$ cat config.mk
export PLATFORM = asap7
export DESIGN_NAME = ysyx_22050854_booth_seq_mul
export DESIGN_NICKNAME = d
export VERILOG_FILES = /design/src/rtl/ysyx_22050854_mul_pkg.sv /design/src/rtl/ysyx_22050854_booth_sel.sv /design/src/rtl/ysyx_22050854_booth_seq_mul.sv
export SDC_FILE = /design/constraint.sdc
export NUM_CORES = 1
export LEC_CHECK = 0
export ABC_AREA = 1
export BUFFER_PORTS_ARGS = -buffer_cell BUFx2_ASAP7_75t_R
export CORE_AREA = 1.5 1.5 35.1 35.3
export CORNER = WC
export DETAILED_ROUTE_END_ITERATION = 8
export DIE_AREA = 0 0 36.6 36.8
export GPL_TIMING_DRIVEN = 0
export PLACE_DENSITY = 0.81
export SLEW_MARGIN = 0
export SYNTH_ARGS = -nofsm -noshare
export SYNTH_HDL_FRONTEND = slang
export SYNTH_SLANG_ARGS = --single-unit
$ cat constraint.sdc
# times in ps, capacitances in fF
create_clock -name clk -period 2050 [get_ports clk]
set_input_delay 205 -clock clk [delete_from_list [all_inputs] [get_ports clk]]
set_output_delay 205 -clock clk [all_outputs]
set_load 0.5 [all_outputs]
$ cat src/rtl/ysyx_22050854_mul_pkg.sv
// Shared types and constants for the radix-4 Booth sequential multiplier.
package ysyx_22050854_mul_pkg;

  typedef enum logic [1:0] {
    ST_IDLE = 2'd0,
    ST_BUSY = 2'd1,
    ST_DONE = 2'd2
  } mul_state_e;

  localparam int MUL_ITER   = 33;
  localparam int MULW_ITER  = 17;
  localparam int DATAPATH_W = 132;

  // mul_signed encodings; 2'b00 and 2'b01 are both unsigned*unsigned
  localparam logic [1:0] MS_SS = 2'b11;
  localparam logic [1:0] MS_SU = 2'b10;
  localparam logic [1:0] MS_UU = 2'b00;

endpackage

$ cat src/rtl/ysyx_22050854_booth_sel.sv
// Radix-4 Booth digit decode: 3-bit window -> one-hot partial-product select.
module ysyx_22050854_booth_sel (
  input  logic [2:0] digit,
  output logic       sel_positive,
  output logic       sel_double_positive,
  output logic       sel_negative,
  output logic       sel_double_negative
);

  // Map the window {y[i+1], y[i], y[i-1]} to 0, +-x or +-2x
  always_comb begin
    sel_positive        = 1'b0;
    sel_double_positive = 1'b0;
    sel_negative        = 1'b0;
    sel_double_negative = 1'b0;
    case (digit)
      3'b001, 3'b010: sel_positive        = 1'b1;
      3'b011:         sel_double_positive = 1'b1;
      3'b100:         sel_double_negative = 1'b1;
      3'b101, 3'b110: sel_negative        = 1'b1;
      default: ;
    endcase
  end

endmodule

$ cat src/rtl/ysyx_22050854_booth_seq_mul.sv
// Sequential radix-4 Booth multiplier, one Booth digit per BUSY cycle.
//
// Handshake: a request is taken on a rising edge where mul_valid && mul_ready;
// mul_ready is high only in IDLE. A result is presented with out_valid held in
// DONE and is consumed on an edge where out_valid && out_ready. flush overrides
// both handshakes and returns the block to IDLE on the next edge.
module ysyx_22050854_booth_seq_mul
  import ysyx_22050854_mul_pkg::*;
(
  input  logic        clk,
  input  logic        rst_n,
  input  logic        mul_valid,
  output logic        mul_ready,
  input  logic        flush,
  input  logic        mulw,
  input  logic [1:0]  mul_signed,
  input  logic [63:0] multiplicand,
  input  logic [63:0] multiplier,
  output logic        out_valid,
  input  logic        out_ready,
  output logic [63:0] result_hi,
  output logic [63:0] result_lo
);

  localparam logic [5:0] LAST_MUL  = 6'(MUL_ITER - 1);
  localparam logic [5:0] LAST_MULW = 6'(MULW_ITER - 1);

  mul_state_e state, state_nxt;

  logic [DATAPATH_W-1:0] acc, x_reg, x_ext, pp;
  logic [65:0]           y_reg, y_ext;
  logic [5:0]            cnt;
  logic                  mulw_q;
  logic                  accept, last_iter;
  logic                  x_sign, y_sign;
  logic                  sel_p, sel_2p, sel_n, sel_2n;

  assign accept    = (state == ST_IDLE) && mul_valid && !flush;
  assign last_iter = (cnt == (mulw_q ? LAST_MULW : LAST_MUL));

  // Operand extension: x to the full datapath, y to 65 bits plus a zero below bit 0
  always_comb begin
    x_sign = mul_signed[1] & (mulw ? multiplicand[31] : multiplicand[63]);
    y_sign = (mul_signed == MS_SS) & (mulw ? multiplier[31] : multiplier[63]);
    if (mulw) begin
      x_ext = {{100{x_sign}}, multiplicand[31:0]};
      y_ext = {{33{y_sign}}, multiplier[31:0], 1'b0};
    end else begin
      x_ext = {{68{x_sign}}, multiplicand};
      y_ext = {y_sign, multiplier, 1'b0};
    end
  end

  ysyx_22050854_booth_sel u_booth_sel (
    .digit               (y_reg[2:0]),
    .sel_positive        (sel_p),
    .sel_double_positive (sel_2p),
    .sel_negative        (sel_n),
    .sel_double_negative (sel_2n)
  );

  // Partial product; negative digits use one's complement with carry-in added in the accumulator
  always_comb begin
    pp = '0;
    if (sel_p)  pp = x_reg;
    if (sel_2p) pp = {x_reg[DATAPATH_W-2:0], 1'b0};
    if (sel_n)  pp = ~x_reg;
    if (sel_2n) pp = ~{x_reg[DATAPATH_W-2:0], 1'b0};
  end

  // State register
  always_ff @(posedge clk or negedge rst_n) begin
    if (!rst_n) state <= ST_IDLE;
    else        state <= state_nxt;
  end

  // Next-state logic and handshake outputs
  always_comb begin
    state_nxt = state;
    mul_ready = 1'b0;
    out_valid = 1'b0;
    case (state)
      ST_IDLE: begin
        mul_ready = 1'b1;
        if (accept) state_nxt = ST_BUSY;
      end
      ST_BUSY: begin
        if (last_iter) state_nxt = ST_DONE;
      end
      ST_DONE: begin
        out_valid = 1'b1;
        if (out_ready) state_nxt = ST_IDLE;
      end
      default: state_nxt = ST_IDLE;
    endcase
    if (flush) state_nxt = ST_IDLE;
  end

  // Datapath: latch operands on accept, one Booth step per BUSY cycle
  always_ff @(posedge clk or negedge rst_n) begin
    if (!rst_n) begin
      acc    <= '0;
      x_reg  <= '0;
      y_reg  <= '0;
      cnt    <= '0;
      mulw_q <= 1'b0;
    end else if (accept) begin
      acc    <= '0;
      x_reg  <= x_ext;
      y_reg  <= y_ext;
      cnt    <= '0;
      mulw_q <= mulw;
    end else if (state == ST_BUSY && !flush) begin
      acc    <= acc + pp + {{(DATAPATH_W-1){1'b0}}, (sel_n | sel_2n)};
      x_reg  <= {x_reg[DATAPATH_W-3:0], 2'b00};
      y_reg  <= {{2{y_reg[65]}}, y_reg[65:2]};
      cnt    <= cnt + 6'd1;
    end
  end

  // Results are visible only in DONE; mulw sign-extends the low word
  always_comb begin
    result_hi = '0;
    result_lo = '0;
    if (state == ST_DONE) begin
      if (mulw_q) begin
        result_lo = {{32{acc[31]}}, acc[31:0]};
      end else begin
        result_hi = acc[127:64];
        result_lo = acc[63:0];
      end
    end
  end

endmodule
### Word level (Yosys, flattened, before mapping)

Index checks and enable logic that the tools add are counted.

* $add $sub $neg: 3
* equality and inequality tests: 13
* multiplexer cells: 32
* bitwise operators: 5
* reductions and logical operators: 9

Operators by type and width (count)
* $mux 132: 8
* $mux 64: 5
* $not 132->132: 2
* $add 132x1->132: 1
* $add 132x132->132: 1
* $mux 65: 2
* $mux 66: 1
* $mux 6: 3
* $eq 3x3->1 const B: 3
* $ne 3x3->1 const B: 3
* $mux 1: 8
* $mux 2: 4
* $add 6x1->6 const B: 1
* $eq 3x2->1 const B: 2
* $eq 6x6->1: 1
* $pmux 2 s3: 1
* $eq 2x2->1 const B: 2
* $reduce_or 2->1: 2
* $eq 3x1->1 const B: 1
* $logic_and 1x1->1: 3
* $reduce_and 3->1: 1
* $and 1x1->1: 2
* $eq 2x1->1 const B: 1
* $logic_not 2->1: 1
* 3 further kinds: 3

* register bits: 339
* input port bits: 136
* output and inout port bits: 130

### Longest topological paths before layout

Gate-level depths: netlist of run 1.

* depth in word-level cells: 11
* gate-level depth with buffers: 25

### Modules after synthesis

A second synthesis of run 1 with hierarchy kept.

* cell total of the unflattened synthesis: 5563
* area, all modules: 626.488 um^2

Modules (own cells, without submodules)
* ysyx_22050854_booth_seq_mul: times used 1, cells each 5554, area an instance 625.642 um^2, sequential area each 125.475 um^2
* ysyx_22050854_booth_sel: times used 1, cells each 9, area an instance 0.846 um^2, sequential area each 0.000 um^2

### Worst setup path before layout of run 1

OpenSTA, ideal clock, no wires.

* path type: reg2reg
* start: register y_reg[0]
* end: register acc[64]
* arrival time: 913.1 ps
* data required time: 2012.9 ps
* path slack: 1099.8 ps
* stages on the path, launching flop included: 24
* cell sequence: DFFASRHQNx1 -> BUFx6f -> NAND2x1 -> NOR2x1 -> BUFx2 -> BUFx3 -> BUFx2 -> AO21x1 -> AO21x1 -> FAx1 -> INVx1 -> FAx1 -> INVx1 -> NAND3x1 -> OAI21x1 -> INVx1 -> OAI21x1 -> INVx1 -> OAI21x1 -> NAND2x1 -> AND2x2 -> OAI21x1 -> AND2x2 -> OAI21x1

* longest elaborated chain between the ends: 11
* elaborated cells on any way between the ends: 21
* those cells by class: 2 x add/sub; 6 x eq/ne; 10 x mux; 1 x bitwise; 2 x reduce/logical

RTL lines
* from (decl): line ysyx_22050854_booth_seq_mul.sv:31 `logic [65:0] y_reg, y_ext;`
* from (signal assigned): line ysyx_22050854_booth_seq_mul.sv:110 `y_reg <= y_ext;`
* from (signal assigned): line ysyx_22050854_booth_seq_mul.sv:116 `y_reg <= {{2{y_reg[65]}}, y_reg[65:2]};`
* $eq 3x1->1 / $eq 3x2->1 (equally long branches): line ysyx_22050854_booth_sel.sv:16 `case (digit)`
* $reduce_or 2->1: line ysyx_22050854_booth_sel.sv:16
* $mux 1: line ysyx_22050854_booth_sel.sv:16
* $mux 132: line ysyx_22050854_booth_seq_mul.sv:65 `if (sel_p) pp = x_reg;`
* $mux 132: line ysyx_22050854_booth_seq_mul.sv:66 `if (sel_2p) pp = {x_reg[DATAPATH_W-2:0], 1'b0};`
* $mux 132: line ysyx_22050854_booth_seq_mul.sv:67 `if (sel_n) pp = ~x_reg;`
* $mux 132: line ysyx_22050854_booth_seq_mul.sv:68 `if (sel_2n) pp = ~{x_reg[DATAPATH_W-2:0], 1'b0};`
* $add 132x132->132: line ysyx_22050854_booth_seq_mul.sv:114 `acc <= acc + pp + {{(DATAPATH_W-1){1'b0}}, (sel_n | sel_2n)};`
* $add 132x1->132 *: line ysyx_22050854_booth_seq_mul.sv:114
* $mux 132 *: line ysyx_22050854_booth_seq_mul.sv:113 `end else if (state == ST_BUSY && !flush) begin`
* $mux 132 *: line ysyx_22050854_booth_seq_mul.sv:107 `end else if (accept) begin`
* to (signal assigned): line ysyx_22050854_booth_seq_mul.sv:114
* to (decl): line ysyx_22050854_booth_seq_mul.sv:30 `logic [DATAPATH_W-1:0] acc, x_reg, x_ext, pp;`

Every way passes the cells marked *; elsewhere a longest branch is shown, timed or not. The select of a mux whose other input is x is not followed.
A chain may end at the register's enable or synchronous reset.

### Worst setup path after layout of run 1

* start: register y_reg[2]
* end: register acc[80]

The elaborated chain is that of the path after synthesis.

==> results of run 1 <==
## cells in the mapped netlist (all sizes together) (50+ instances only)
| library cell | instances | share of area (%) |
|---|---|---|
| NAND2 | 1063 | 14 |
| NOR3 | 51 | 1.2 |
| AO221 | 172 | 3.7 |
| AOI21 | 564 | 9.8 |
| BUF | 291 | 3.5 |
| AND3 | 193 | 2.5 |
| NAND3 | 233 | 5.6 |
| DFFASRHQN | 331 | 19 |
| NOR2 | 707 | 9.7 |
| OAI21 | 827 | 14 |
| XOR2 | 50 | 1.2 |
| AND2 | 221 | 2.9 |
| AO21 | 147 | 1.9 |
| INV | 968 | 6.5 |
| AO32 | 68 | 1.2 |
## cell type report
cell class,instances,area (sq um),area share (%)
multi-input combinational,4447,478,66.0
sequential,331,125,17.3
inverter,968,43.3,5.97
buffer,291,23.5,3.25
timing repair buffer,270,21.6,2.98
tie,331,14.5,2.00
tap,311,9.07,1.25
clock buffer,26,7.26,1.00
clock inverter,16,2.08,0.288
## routing by layer
metal | GRT usage, % | vias up
M7 | 0.317 | -
M6 | 0.192 | 6
M5 | 9.04 | 107
M4 | 11.9 | 1098
M3 | 38.7 | 6453
M2 | 41.2 | 31300
M1 | - | 20800
## worst register-to-register path, stage delays in order, from the launching register on
cell,delay [ps]
DFFASRHQNx1,113
BUFx6f,50
INVx3,41
OAI21x1,31
BUFx6f,43
NOR2x2,26
BUFx3,61
BUFx2,124
BUFx3,99
AO21x1,49
AO21x1,32
FAx1,37
INVx1,36
FAx1,32
INVx1,37
NAND3x1,33
OAI21x1,50
INVx1,27
OAI21x1,41
INVx1,47
OAI21x1,64
NAND2x1,47
NAND2x1,66
AOI21x1,42
AND2x2,44
OAI21x1,18
## per-stage QoR
| step | worst slack (ps) | total power [uW] |
|---|---|---|
| 2_1_floorplan | 1100 | 1280 |
| 3_3_place_gp | 699 | 1470 |
| 3_5_place_dp | 761 | 1490 |
| 4_1_cts | 759 | 1620 |
| 5_1_grt | 697 | 1690 |
| 6_report | 726 | 1650 |
## cells by family (layout without fill, tap and decap cells)
family                   Yosys count  after routing
AO/OA/AOI/OAI                   1879           1879
XOR/XNOR                          50             50
adder cells (fa/ha/maj)            9              9
buffers and inverters           1259           1571
flip-flops                       331            331
other                              1            331
AND/OR/NAND/NOR                 2509           2509
## report_power, final
part	total, uW	internal (uW)	switching, uW
sequential	248	194	53.0
combinational	1270	388	879
clock	129	62.8	66.4
total	1650	645	999
## how the worst max path moves through the flow
stage	from	end	slack, ps	cells past startpoint
after floorplan	y_reg[0]$_DFFE_PN0P_	acc[64]$_DFFE_PN0P_	1100	23
after global placement	rst_n	x_reg[66]$_DFFE_PN0P_	699	1
after detailed placement	y_reg[2]$_DFFE_PN0P_	acc[80]$_DFFE_PN0P_	761	25
after CTS	y_reg[2]$_DFFE_PN0P_	acc[80]$_DFFE_PN0P_	759	25
after global routing	y_reg[2]$_DFFE_PN0P_	acc[80]$_DFFE_PN0P_	697	25
final	y_reg[2]$_DFFE_PN0P_	acc[80]$_DFFE_PN0P_	726	25
==> reports/qor.csv, run 1 <==
stage,metric,value,unit
pwr,Power Dens Cells,2280,mW/mm^2
timing,"Setup violations, final",0,
worst_setup_path,kind of critical path,flop to flop,
floorplanning,floorplan core area,0.00112,sq mm
cells_and_area,Nets,6801,
placed_design,RePlAce Congestion,0.792,
drt,Via density,8.54,
logic_synthesis,synthesized cell area,670,sq um
cells_and_area,"Design Area, Final",725,sq um
worst_setup_path,CP max-delay cell,BUFx2,
placed_design,post-placement cell area,716,sq um
timing,setup TNS,0,ps
cells_and_area,post-layout util,64.5,%
placed_design,Post-DP HPWL,19.4,mm
min_path,worst hold path type,primary input to async pin,
drt,M3 WL post-DR,10.5,mm
worst_setup_path,crit-path max cell delay,116,ps
timing,Tmin final,1324,ps
floorplanning,Die H,36.8,um
worst_setup_path,CP dominant cell by count,OAI21x1,
cells_and_area,ant diodes,0,
floorplanning,Die W,36.6,um
pwr,Lkg Pwr,7.67,uW
cells_and_area,"commonest non-fill, non-tap cells in the layout","NAND2x1 (1010), INVx1 (907), OAI21x1 (827)",
worst_setup_path,R2R depth,25,
clock_network,clock tree buffer depth,3,
logic_synthesis,main combinational cell family by area after synthesis,simple AND/OR/NAND/NOR gates,
worst_setup_path,Crit Path Max Fanout,10,
drt,1st-iter DRT viols,1446,
drt,Max Used Layer,M7,
drt,wire length per cell,3.41,um
outcome,status,completed,
clock_network,H-tree levels,1,
drt,via count,59700,
logic_synthesis,Compound-Gate Fraction of Synth Area,33.2,%
logic_synthesis,register area share after synthesis,18.7,%
clock_network,TritonCTS clock tree,built,
worst_setup_path,r2r endpoint,acc[80]$_DFFE_PN0P_,
logic_synthesis,Yosys Warn Count,1,
clock_network,post-CTS sizing,0,
clock_network,Worst-Skew Late Latency,152,ps
logic_synthesis,adder-cell share of the synthesized area,0.198,%
drt,remaining antenna violation count after routing,0,
timing,Fmax achieved,0.755,GHz
floorplanning,num rows,124,
floorplanning,io pins,266,
drt,M4 wire length,4.97,mm
global_routing,largest net degree at the start of global routing,75,
cells_and_area,layout cell share with drive strength beyond 1,16.3,%
global_routing,global-route usage over all layers,20.5,%
logic_synthesis,Synth Instances,6038,
timing,Pins Over Slew Limit,0,
run,max-cap viol count,0,
placed_design,placed insts,6949,
clock_network,postcts setup bufs,0,
logic_synthesis,Post-Syn Area per Cell,0.111,sq um
timing,hold_ws,72.6,ps
clock_network,hold_buf cts,0,
cells_and_area,"most common cell after layout, fill and taps aside",NAND2x1,
clock_network,# clock sinks,331,
worst_setup_path,CP Launch Type,flop,
global_routing,vias in the first global route,51200,
drt,M2 WL,6.37,mm
clock_network,cts bufs inserted,23,
timing,Setup Skew,19.6,ps
logic_synthesis,asr flop ratio synth,100,%
drt,final WL,23.9,mm
floorplanning,Starting Density,59.6,%
worst_setup_path,cell family with most CP delay,buffers and inverters,
global_routing,grt ovf,0,
clock_network,CTS root buf,BUFx8,
worst_setup_path,critical path required time,2167,ps
worst_setup_path,Arrival @ worst endpoint,1440,ps
clock_network,clock-pin slew on the worst setup and hold paths,23,ps
placed_design,Buffers on Ports,265,
logic_synthesis,xor/xnor cell area share of the yosys netlist,1.20,%
pwr,Max VDD drop,1040,uV
timing,final hold viol count,0,
logic_synthesis,simple-gate share of the synthesized area,36.8,%
global_routing,first-pass GRT wire length,32.9,mm
worst_setup_path,CP Buf/Inv Count,10,
worst_setup_path,Critical Path End Type,flop,
cells_and_area,Filler cells,6243,
cells_and_area,Area Overhead vs Synth,8.12,%
drt,Remaining DRCs,0,
timing,RSZ-0062 raised after global routing,no,
worst_setup_path,r2r startpoint,y_reg[2]$_DFFE_PN0P_,
timing,Least-Margin Pin Slew,260,ps
timing,period utilization,64.6,%
logic_synthesis,Most used DFF post-synth,DFFASRHQNx1,
logic_synthesis,Seq cells post-synth,331,
cells_and_area,Final Instance Count excl. Fillers,6991,
timing,Slew headroom,18.8,%
drt,Pre-antenna DRT Iters,5,
logic_synthesis,Yosys cell types,40,
worst_setup_path,"setup slack, reg-to-reg",726,ps
floorplanning,die area,0.00135,sq mm
Note: power is estimated with default switching activity, not from simulation.
==> run 2: changes to the inputs <==
==> constraint.sdc (replaced) <==
# times in ps, capacitances in fF
create_clock -name clk -period 1327 [get_ports clk]
set_input_delay 132.7 -clock clk [delete_from_list [all_inputs] [get_ports clk]]
set_output_delay 132.7 -clock clk [all_outputs]
set_load 0.5 [all_outputs]
==> run 2 against run 1 <==
Compared with the run above:
- cell count unchanged
- critical path type unchanged
- power is 54% higher
- non-clock buffer count did not move
- via count is 0.20% higher
- sequential share of layout area unchanged
- global-route usage unchanged
==> reports/qor.csv, run 2 (synthesized netlist as in run 1, its figures left out) <==
stage,metric,value,unit
worst_setup_path,Critical Path End Type,flop,
floorplanning,Starting Density,59.6,%
pwr,Lkg Pwr,7.67,uW
drt,Pre-antenna DRT Iters,5,
cells_and_area,ant diodes,0,
clock_network,postcts setup bufs,0,
timing,Slew headroom,18.8,%
run,max-cap viol count,0,
drt,via count,59800,
worst_setup_path,"setup slack, reg-to-reg",77,ps
cells_and_area,"Design Area, Final",725,sq um
clock_network,post-CTS sizing,0,
drt,remaining antenna violation count after routing,0,
placed_design,Buffers on Ports,265,
worst_setup_path,crit-path max cell delay,106,ps
global_routing,global-route usage over all layers,20.5,%
min_path,worst hold path type,primary input to flop,
timing,setup TNS,0,ps
cells_and_area,Nets,6801,
clock_network,# clock sinks,331,
drt,1st-iter DRT viols,1436,
worst_setup_path,crit path from,y_reg[1]$_DFFE_PN0P_,
drt,wire length per cell,3.41,um
timing,RSZ-0062 raised after global routing,no,
worst_setup_path,Crit Path Max Fanout,10,
timing,"Setup violations, final",0,
clock_network,TritonCTS clock tree,built,
drt,final WL,23.9,mm
outcome,status,completed,
worst_setup_path,Arrival @ worst endpoint,1363,ps
placed_design,Post-DP HPWL,19.4,mm
drt,Via density,8.56,
global_routing,largest net degree at the start of global routing,75,
clock_network,CTS root buf,BUFx8,
worst_setup_path,cells along the critical path,"BUFx6f, NAND2x1, NOR2x1, BUFx2, BUFx3, BUFx2, AO21x1, AO21x1, FAx1, INVx1, FAx1, INVx1, NAND3x1, OAI21x1, INVx1, OAI21x1, INVx1, OAI21x1, NAND2x1, NAND2x1, AOI21x1, AND2x2, OAI21x1",
timing,Pins Over Slew Limit,0,
timing,Setup Skew,17.1,ps
floorplanning,die area,0.00135,sq mm
floorplanning,floorplan core area,0.00112,sq mm
placed_design,RePlAce Congestion,0.792,
floorplanning,num rows,124,
timing,period utilization,94.2,%
floorplanning,io pins,266,
worst_setup_path,kind of critical path,flop to flop,
cells_and_area,Area Overhead vs Synth,8.12,%
clock_network,Worst-Skew Late Latency,152,ps
cells_and_area,layout cell share with drive strength beyond 1,16.3,%
worst_setup_path,CP Buf/Inv Count,8,
min_path,Hold Crit Start,multiplier[23],
worst_setup_path,CP max-delay cell,BUFx2,
placed_design,post-placement cell area,716,sq um
worst_setup_path,CP Launch Type,flop,
cells_and_area,"commonest non-fill, non-tap cells in the layout","NAND2x1 (1010), INVx1 (907), OAI21x1 (827)",
timing,final hold viol count,0,
cells_and_area,"most common cell after layout, fill and taps aside",NAND2x1,
cells_and_area,Filler cells,6245,
worst_setup_path,cell family with most CP delay,buffers and inverters,
pwr,Max VDD drop,1600,uV
floorplanning,Die H,36.8,um
clock_network,H-tree levels,1,
clock_network,cts bufs inserted,23,
timing,Fmax achieved,0.800,GHz
timing,Tmin final,1250,ps
drt,Remaining DRCs,0,
floorplanning,Die W,36.6,um
global_routing,first-pass GRT wire length,32.9,mm
global_routing,grt ovf,0,
worst_setup_path,critical path required time,1439,ps
worst_setup_path,r2r startpoint,y_reg[1]$_DFFE_PN0P_,
clock_network,clock-pin slew on the worst setup and hold paths,24,ps
timing,Least-Margin Pin Slew,260,ps
global_routing,vias in the first global route,51300,
clock_network,clock tree buffer depth,3,
pwr,Power Dens Cells,3510,mW/mm^2
## run 2: cell counts in the layout (fill, tap and decap cells not counted)
Identical to the previous run, type by type.
## run 2: power breakdown
group / internal [uW] / total (uW) / switching [uW]
Sequential: 300 / 383 / 81.8
Combinational: 599 / 1960 / 1360
Clock: 97.0 / 200 / 103
## run 2: path summary, 6_finish.rpt
path / to / depth (start not counted)
setup / recovery: acc[80]$_DFFE_PN0P_ / 23
hold / removal: y_reg[24]$_DFFE_PN0P_ / 2
setup reg to reg: acc[80]$_DFFE_PN0P_ / 23
hold reg to reg: acc[0]$_DFFE_PN0P_ / 1
max in group asynchronous: x_reg[52]$_DFFE_PN0P_ / 4
min in group asynchronous: acc[1]$_DFFE_PN0P_ / 2
## run 2: what timing repair did
item,4_1_cts,5_1_grt
endpoints found under the hold margin,37,0
setup endpoints to repair,0,2
hold buffers,1,0
## run 2: per-stage QoR
step	hold slack, ps	setup WS (ps)	total power (uW)	std cells	utilization, %
after floorplan	81.3	377	1970	6368	-
after global placement	83.1	48.3	2270	6944	63.4
after detailed placement	84.0	38.2	2290	6949	63.6
after CTS	11.8	36.0	2490	6992	64.5
after global routing	8.31	26.4	2600	6991	64.5
final	14.4	76.6	2550	6991	64.5
## run 2: worst register-to-register path, delay by kind of cell, from the launching register on
family / cells / stage delay, ps
simple gates: 6 / 275
flops: 1 / 88
fa+ha+maj: 2 / 69
buf+inv: 8 / 472
compound gates: 7 / 309
## run 2: metal layers
layer / global-route usage [%] / vias up / wire length, um
M7: 0.317 / - / 43
M6: 0.192 / 6 / 137
M5: 9.04 / 122 / 1820
M4: 11.9 / 1087 / 5000
M3: 38.7 / 6525 / 10500
M2: 41.2 / 31300 / 6330
M1: - / 20700 / -
## run 2: cell type report
class | count | area [sq um] | area share [%]
tie | 331 | 14.5 | 2.00
inverter | 968 | 43.3 | 5.97
timing repair buffer | 271 | 21.7 | 2.99
tap | 311 | 9.07 | 1.25
clock inverter | 16 | 2.08 | 0.288
clock buffer | 26 | 7.26 | 1.00
sequential | 331 | 125 | 17.3
multi-input combinational | 4447 | 478 | 66.0
buffer | 290 | 23.5 | 3.24
==> run 3: changes to the inputs <==
--- a/config.mk
+++ b/config.mk
@@ -5,14 +5,15 @@
 export SDC_FILE = /design/constraint.sdc
 export NUM_CORES = 1
 export LEC_CHECK = 0
-export ABC_AREA = 1
 export BUFFER_PORTS_ARGS = -buffer_cell BUFx2_ASAP7_75t_R
-export CORE_AREA = 1.5 1.5 35.1 35.3
+export CAP_MARGIN = 15
+export CORE_AREA = 1.5 1.5 32.1 32.3
 export CORNER = WC
 export DETAILED_ROUTE_END_ITERATION = 8
-export DIE_AREA = 0 0 36.6 36.8
+export DIE_AREA = 0 0 33.6 33.8
 export GPL_TIMING_DRIVEN = 0
 export PLACE_DENSITY = 0.81
+export SETUP_SLACK_MARGIN = 10.0
 export SLEW_MARGIN = 0
 export SYNTH_ARGS = -nofsm -noshare
 export SYNTH_HDL_FRONTEND = slang
==> run 3 against run 2 <==
Compared with the run above:
- clock skew fell by 0.39 ps
- via count shrank 14%
- sequential cell count unchanged
- worst hold slack got worse by 13 ps
- non-clock buffer count rose by 12
- critical path type unchanged
==> reports/qor.csv, run 3 <==
stage,metric,value,unit
timing,RSZ-0062 raised after global routing,no,
logic_synthesis,largest area contributor in the netlist,DFFASRHQNx1,
clock_network,H-tree levels,1,
global_routing,global-route usage over all layers,21.0,%
clock_network,Worst-Skew Late Latency,147,ps
pwr,Lkg Pwr,6.67,uW
placed_design,Buffers on Ports,265,
global_routing,vias in the first global route,42500,
timing,setup TNS,0,ps
cells_and_area,Nets,5052,
cells_and_area,Reg area,125,sq um
drt,1st-iter DRT viols,1818,
logic_synthesis,synthesized cell area,556,sq um
worst_setup_path,CP Buf/Inv Count,6,
placed_design,placed insts,5173,
min_path,worst hold path type,primary input to async pin,
worst_setup_path,Crit Path Max Fanout,19,
cells_and_area,"commonest non-fill, non-tap cells in the layout","BUFx2 (553), OR3x1 (380), AO21x1 (331), DFFASRHQNx1 (331), TIEHIx1 (331)",
timing,Least-Margin Pin Slew,272,ps
outcome,status,completed,
logic_synthesis,Yosys cell types,44,
floorplanning,Die H,33.8,um
worst_setup_path,CP dominant cell by count,BUFx2,
logic_synthesis,"top cells by area, synth","DFFASRHQNx1 (23%), AO31x2 (6.5%), OR3x1 (6.0%)",
timing,Fmax achieved,0.761,GHz
global_routing,largest net degree at the start of global routing,69,
placed_design,Post-DP HPWL,16.6,mm
worst_setup_path,Critical Path End Type,flop,
pwr,Power Dens Cells,4200,mW/mm^2
global_routing,grt ovf,0,
clock_network,# clock sinks,331,
cells_and_area,"most common cell after layout, fill and taps aside",BUFx2,
timing,Setup Skew,16.7,ps
worst_setup_path,CP Launch Type,flop,
logic_synthesis,asr flop ratio synth,100,%
worst_setup_path,kind of critical path,flop to flop,
worst_setup_path,Arrival @ worst endpoint,1420,ps
timing,Tmin final,1314,ps
cells_and_area,Area Overhead vs Synth,9.56,%
run,max-cap viol count,0,
cells_and_area,Final Instance Count excl. Fillers,5212,
clock_network,clock tree buffer depth,3,
logic_synthesis,most frequent cell after synthesis,OR3x1,
logic_synthesis,register area share after synthesis,22.6,%
clock_network,TritonCTS clock tree,built,
cells_and_area,layout cell share with drive strength beyond 1,40.6,%
clock_network,CTS root buf,BUFx8,
pwr,Max VDD drop,1790,uV
logic_synthesis,Post-Syn Area per Cell,0.130,sq um
floorplanning,num rows,113,
logic_synthesis,Synth Instances,4290,
drt,Remaining DRCs,0,
worst_setup_path,crit path from,y_reg[2]$_DFFE_PN0P_,
logic_synthesis,commonest cells in the netlist,"OR3x1 (380), AO21x1 (331), DFFASRHQNx1 (331), INVx1 (327), OA21x2 (288)",
drt,via count,51300,
worst_setup_path,cells along the critical path,"BUFx6f, BUFx2, BUFx2, OR2x2, AO21x1, OA211x2, BUFx2, FAx1, INVx1, FAx1, INVx1, OR4x1, MAJx2, AND4x1, OA211x2, OR3x1, AOI211x1, OA31x2, OA21x2, XNOR2x2, OA21x2, OAI21x1",
floorplanning,Starting Density,59.6,%
worst_setup_path,critical path required time,1433,ps
worst_setup_path,CP max-delay cell,DFFASRHQNx1,
timing,Pins Over Slew Limit,0,
timing,period utilization,99.0,%
cells_and_area,post-layout util,65.3,%
logic_synthesis,Yosys Warn Count,1,
timing,final hold viol count,0,
cells_and_area,Filler cells,5044,
floorplanning,floorplan core area,933,sq um
floorplanning,Die W,33.6,um
worst_setup_path,r2r startpoint,y_reg[2]$_DFFE_PN0P_,
timing,"Setup violations, final",0,
floorplanning,die area,0.00114,sq mm
worst_setup_path,crit-path max cell delay,118,ps
clock_network,clock-pin slew on the worst setup and hold paths,25,ps
drt,final WL,20.9,mm
drt,wire length per cell,4.01,um
drt,Via density,9.84,
timing,Slew headroom,15.1,%
logic_synthesis,Seq cells post-synth,331,
worst_setup_path,cell family with most CP delay,compound AO/OA/AOI/OAI gates,
drt,Pre-antenna DRT Iters,7,
logic_synthesis,Most used DFF post-synth,DFFASRHQNx1,
floorplanning,io pins,266,
placed_design,RePlAce Congestion,0.742,
drt,remaining antenna violation count after routing,0,
clock_network,cts bufs inserted,21,
cells_and_area,ant diodes,0,
cells_and_area,footprint of the multi-input gates,394,sq um
pwr,Tot Pwr,2560,uW
global_routing,first-pass GRT wire length,28.1,mm
logic_synthesis,Synth top area share,22.6,%
## run 3: cell count changes after synthesis, moves of 149 or more
cell and change:
AO21x1 +184, AO31x2 +149, AOI21x1 -544, INVx1 -580
NAND2x1 -851, NAND3x1 -212, NOR2x1 -551, OA21x2 +261
OAI21x1 -639, OR2x2 +166, OR3x1 +367
## run 3: path summary, 6_finish.rpt
| path | slack [ps] | end | depth (start not counted) |
|---|---|---|---|
| setup / recovery | 13 | acc[116]$_DFFE_PN0P_ | 22 |
| setup reg to reg | 13 | acc[116]$_DFFE_PN0P_ | 22 |
| hold reg to reg | 99 | y_reg[1]$_DFFE_PN0P_ | 2 |
| hold / removal | 2 | y_reg[51]$_DFFE_PN0P_ | 1 |
| max in group asynchronous | 967 | acc[53]$_DFFE_PN0P_ | 5 |
| min in group clk | 17 | y_reg[12]$_DFFE_PN0P_ | 2 |
## run 3: per-layer routing
metal	up-vias	global-route usage, %	wire length [um]
M7	-	0.312	38
M6	16	0.376	144
M1	16700	-	-
M3	6605	38.2	8920
M5	122	8.14	1420
M4	1113	13.8	4830
M2	26700	43.5	5530
## run 3: area by class of cell
| cell class | count | share of cell area (%) |
|---|---|---|
| Multi-Input combinational cell | 3329 | 64.6 |
| Clock inverter | 9 | 0.227 |
| Buffer | 301 | 3.68 |
| Clock buffer | 29 | 1.22 |
| Inverter | 327 | 2.35 |
| Sequential cell | 331 | 20.6 |
| Tap cell | 283 | 1.35 |
| Tie cell | 331 | 2.38 |
| Timing Repair Buffer | 272 | 3.55 |
## run 3: stage by stage
| step | hold WS, ps | area (sq um) | setup slack [ps] |
|---|---|---|---|
| final | 1.65 | 609 | 12.7 |
| after global routing | 2.22 | 609 | 10.6 |
| after CTS | 2.17 | 609 | 14.1 |
| after detailed placement | 102 | 600 | -42.8 |
| after global placement | 101 | 598 | -39.1 |
| after floorplan | 94.6 | 570 | 175 |
## run 3: cell families after synthesis
group,synth area share (%)
AOI/OAI and AO/OA,36.3
and+or+nand+nor,22.7
buffers and inverters,6.60
DFF,22.6
xor gates and xnor gates,9.46
adders and majority gates,2.41
other,0.00787
## run 3: power by group
| part | internal [uW] | switching, uW | total, uW | leakage, uW |
|---|---|---|---|---|
| Combinational | 877 | 1060 | 1940 | 5.78 |
| Clock | 95.6 | 94.1 | 190 | 0.175 |
| Sequential | 317 | 112 | 430 | 0.712 |
| Total | 1290 | 1260 | 2560 | 6.67 |
## run 3: timing repair
| action | 4_1_cts | 5_1_grt |
|---|---|---|
| gates resized for setup | 1 | 4 |
| hold buffers | 0 | 0 |
| setup buffers | 0 | 2 |
| pin swaps | 0 | 1 |
| endpoints found under the setup margin | 5 | 4 |
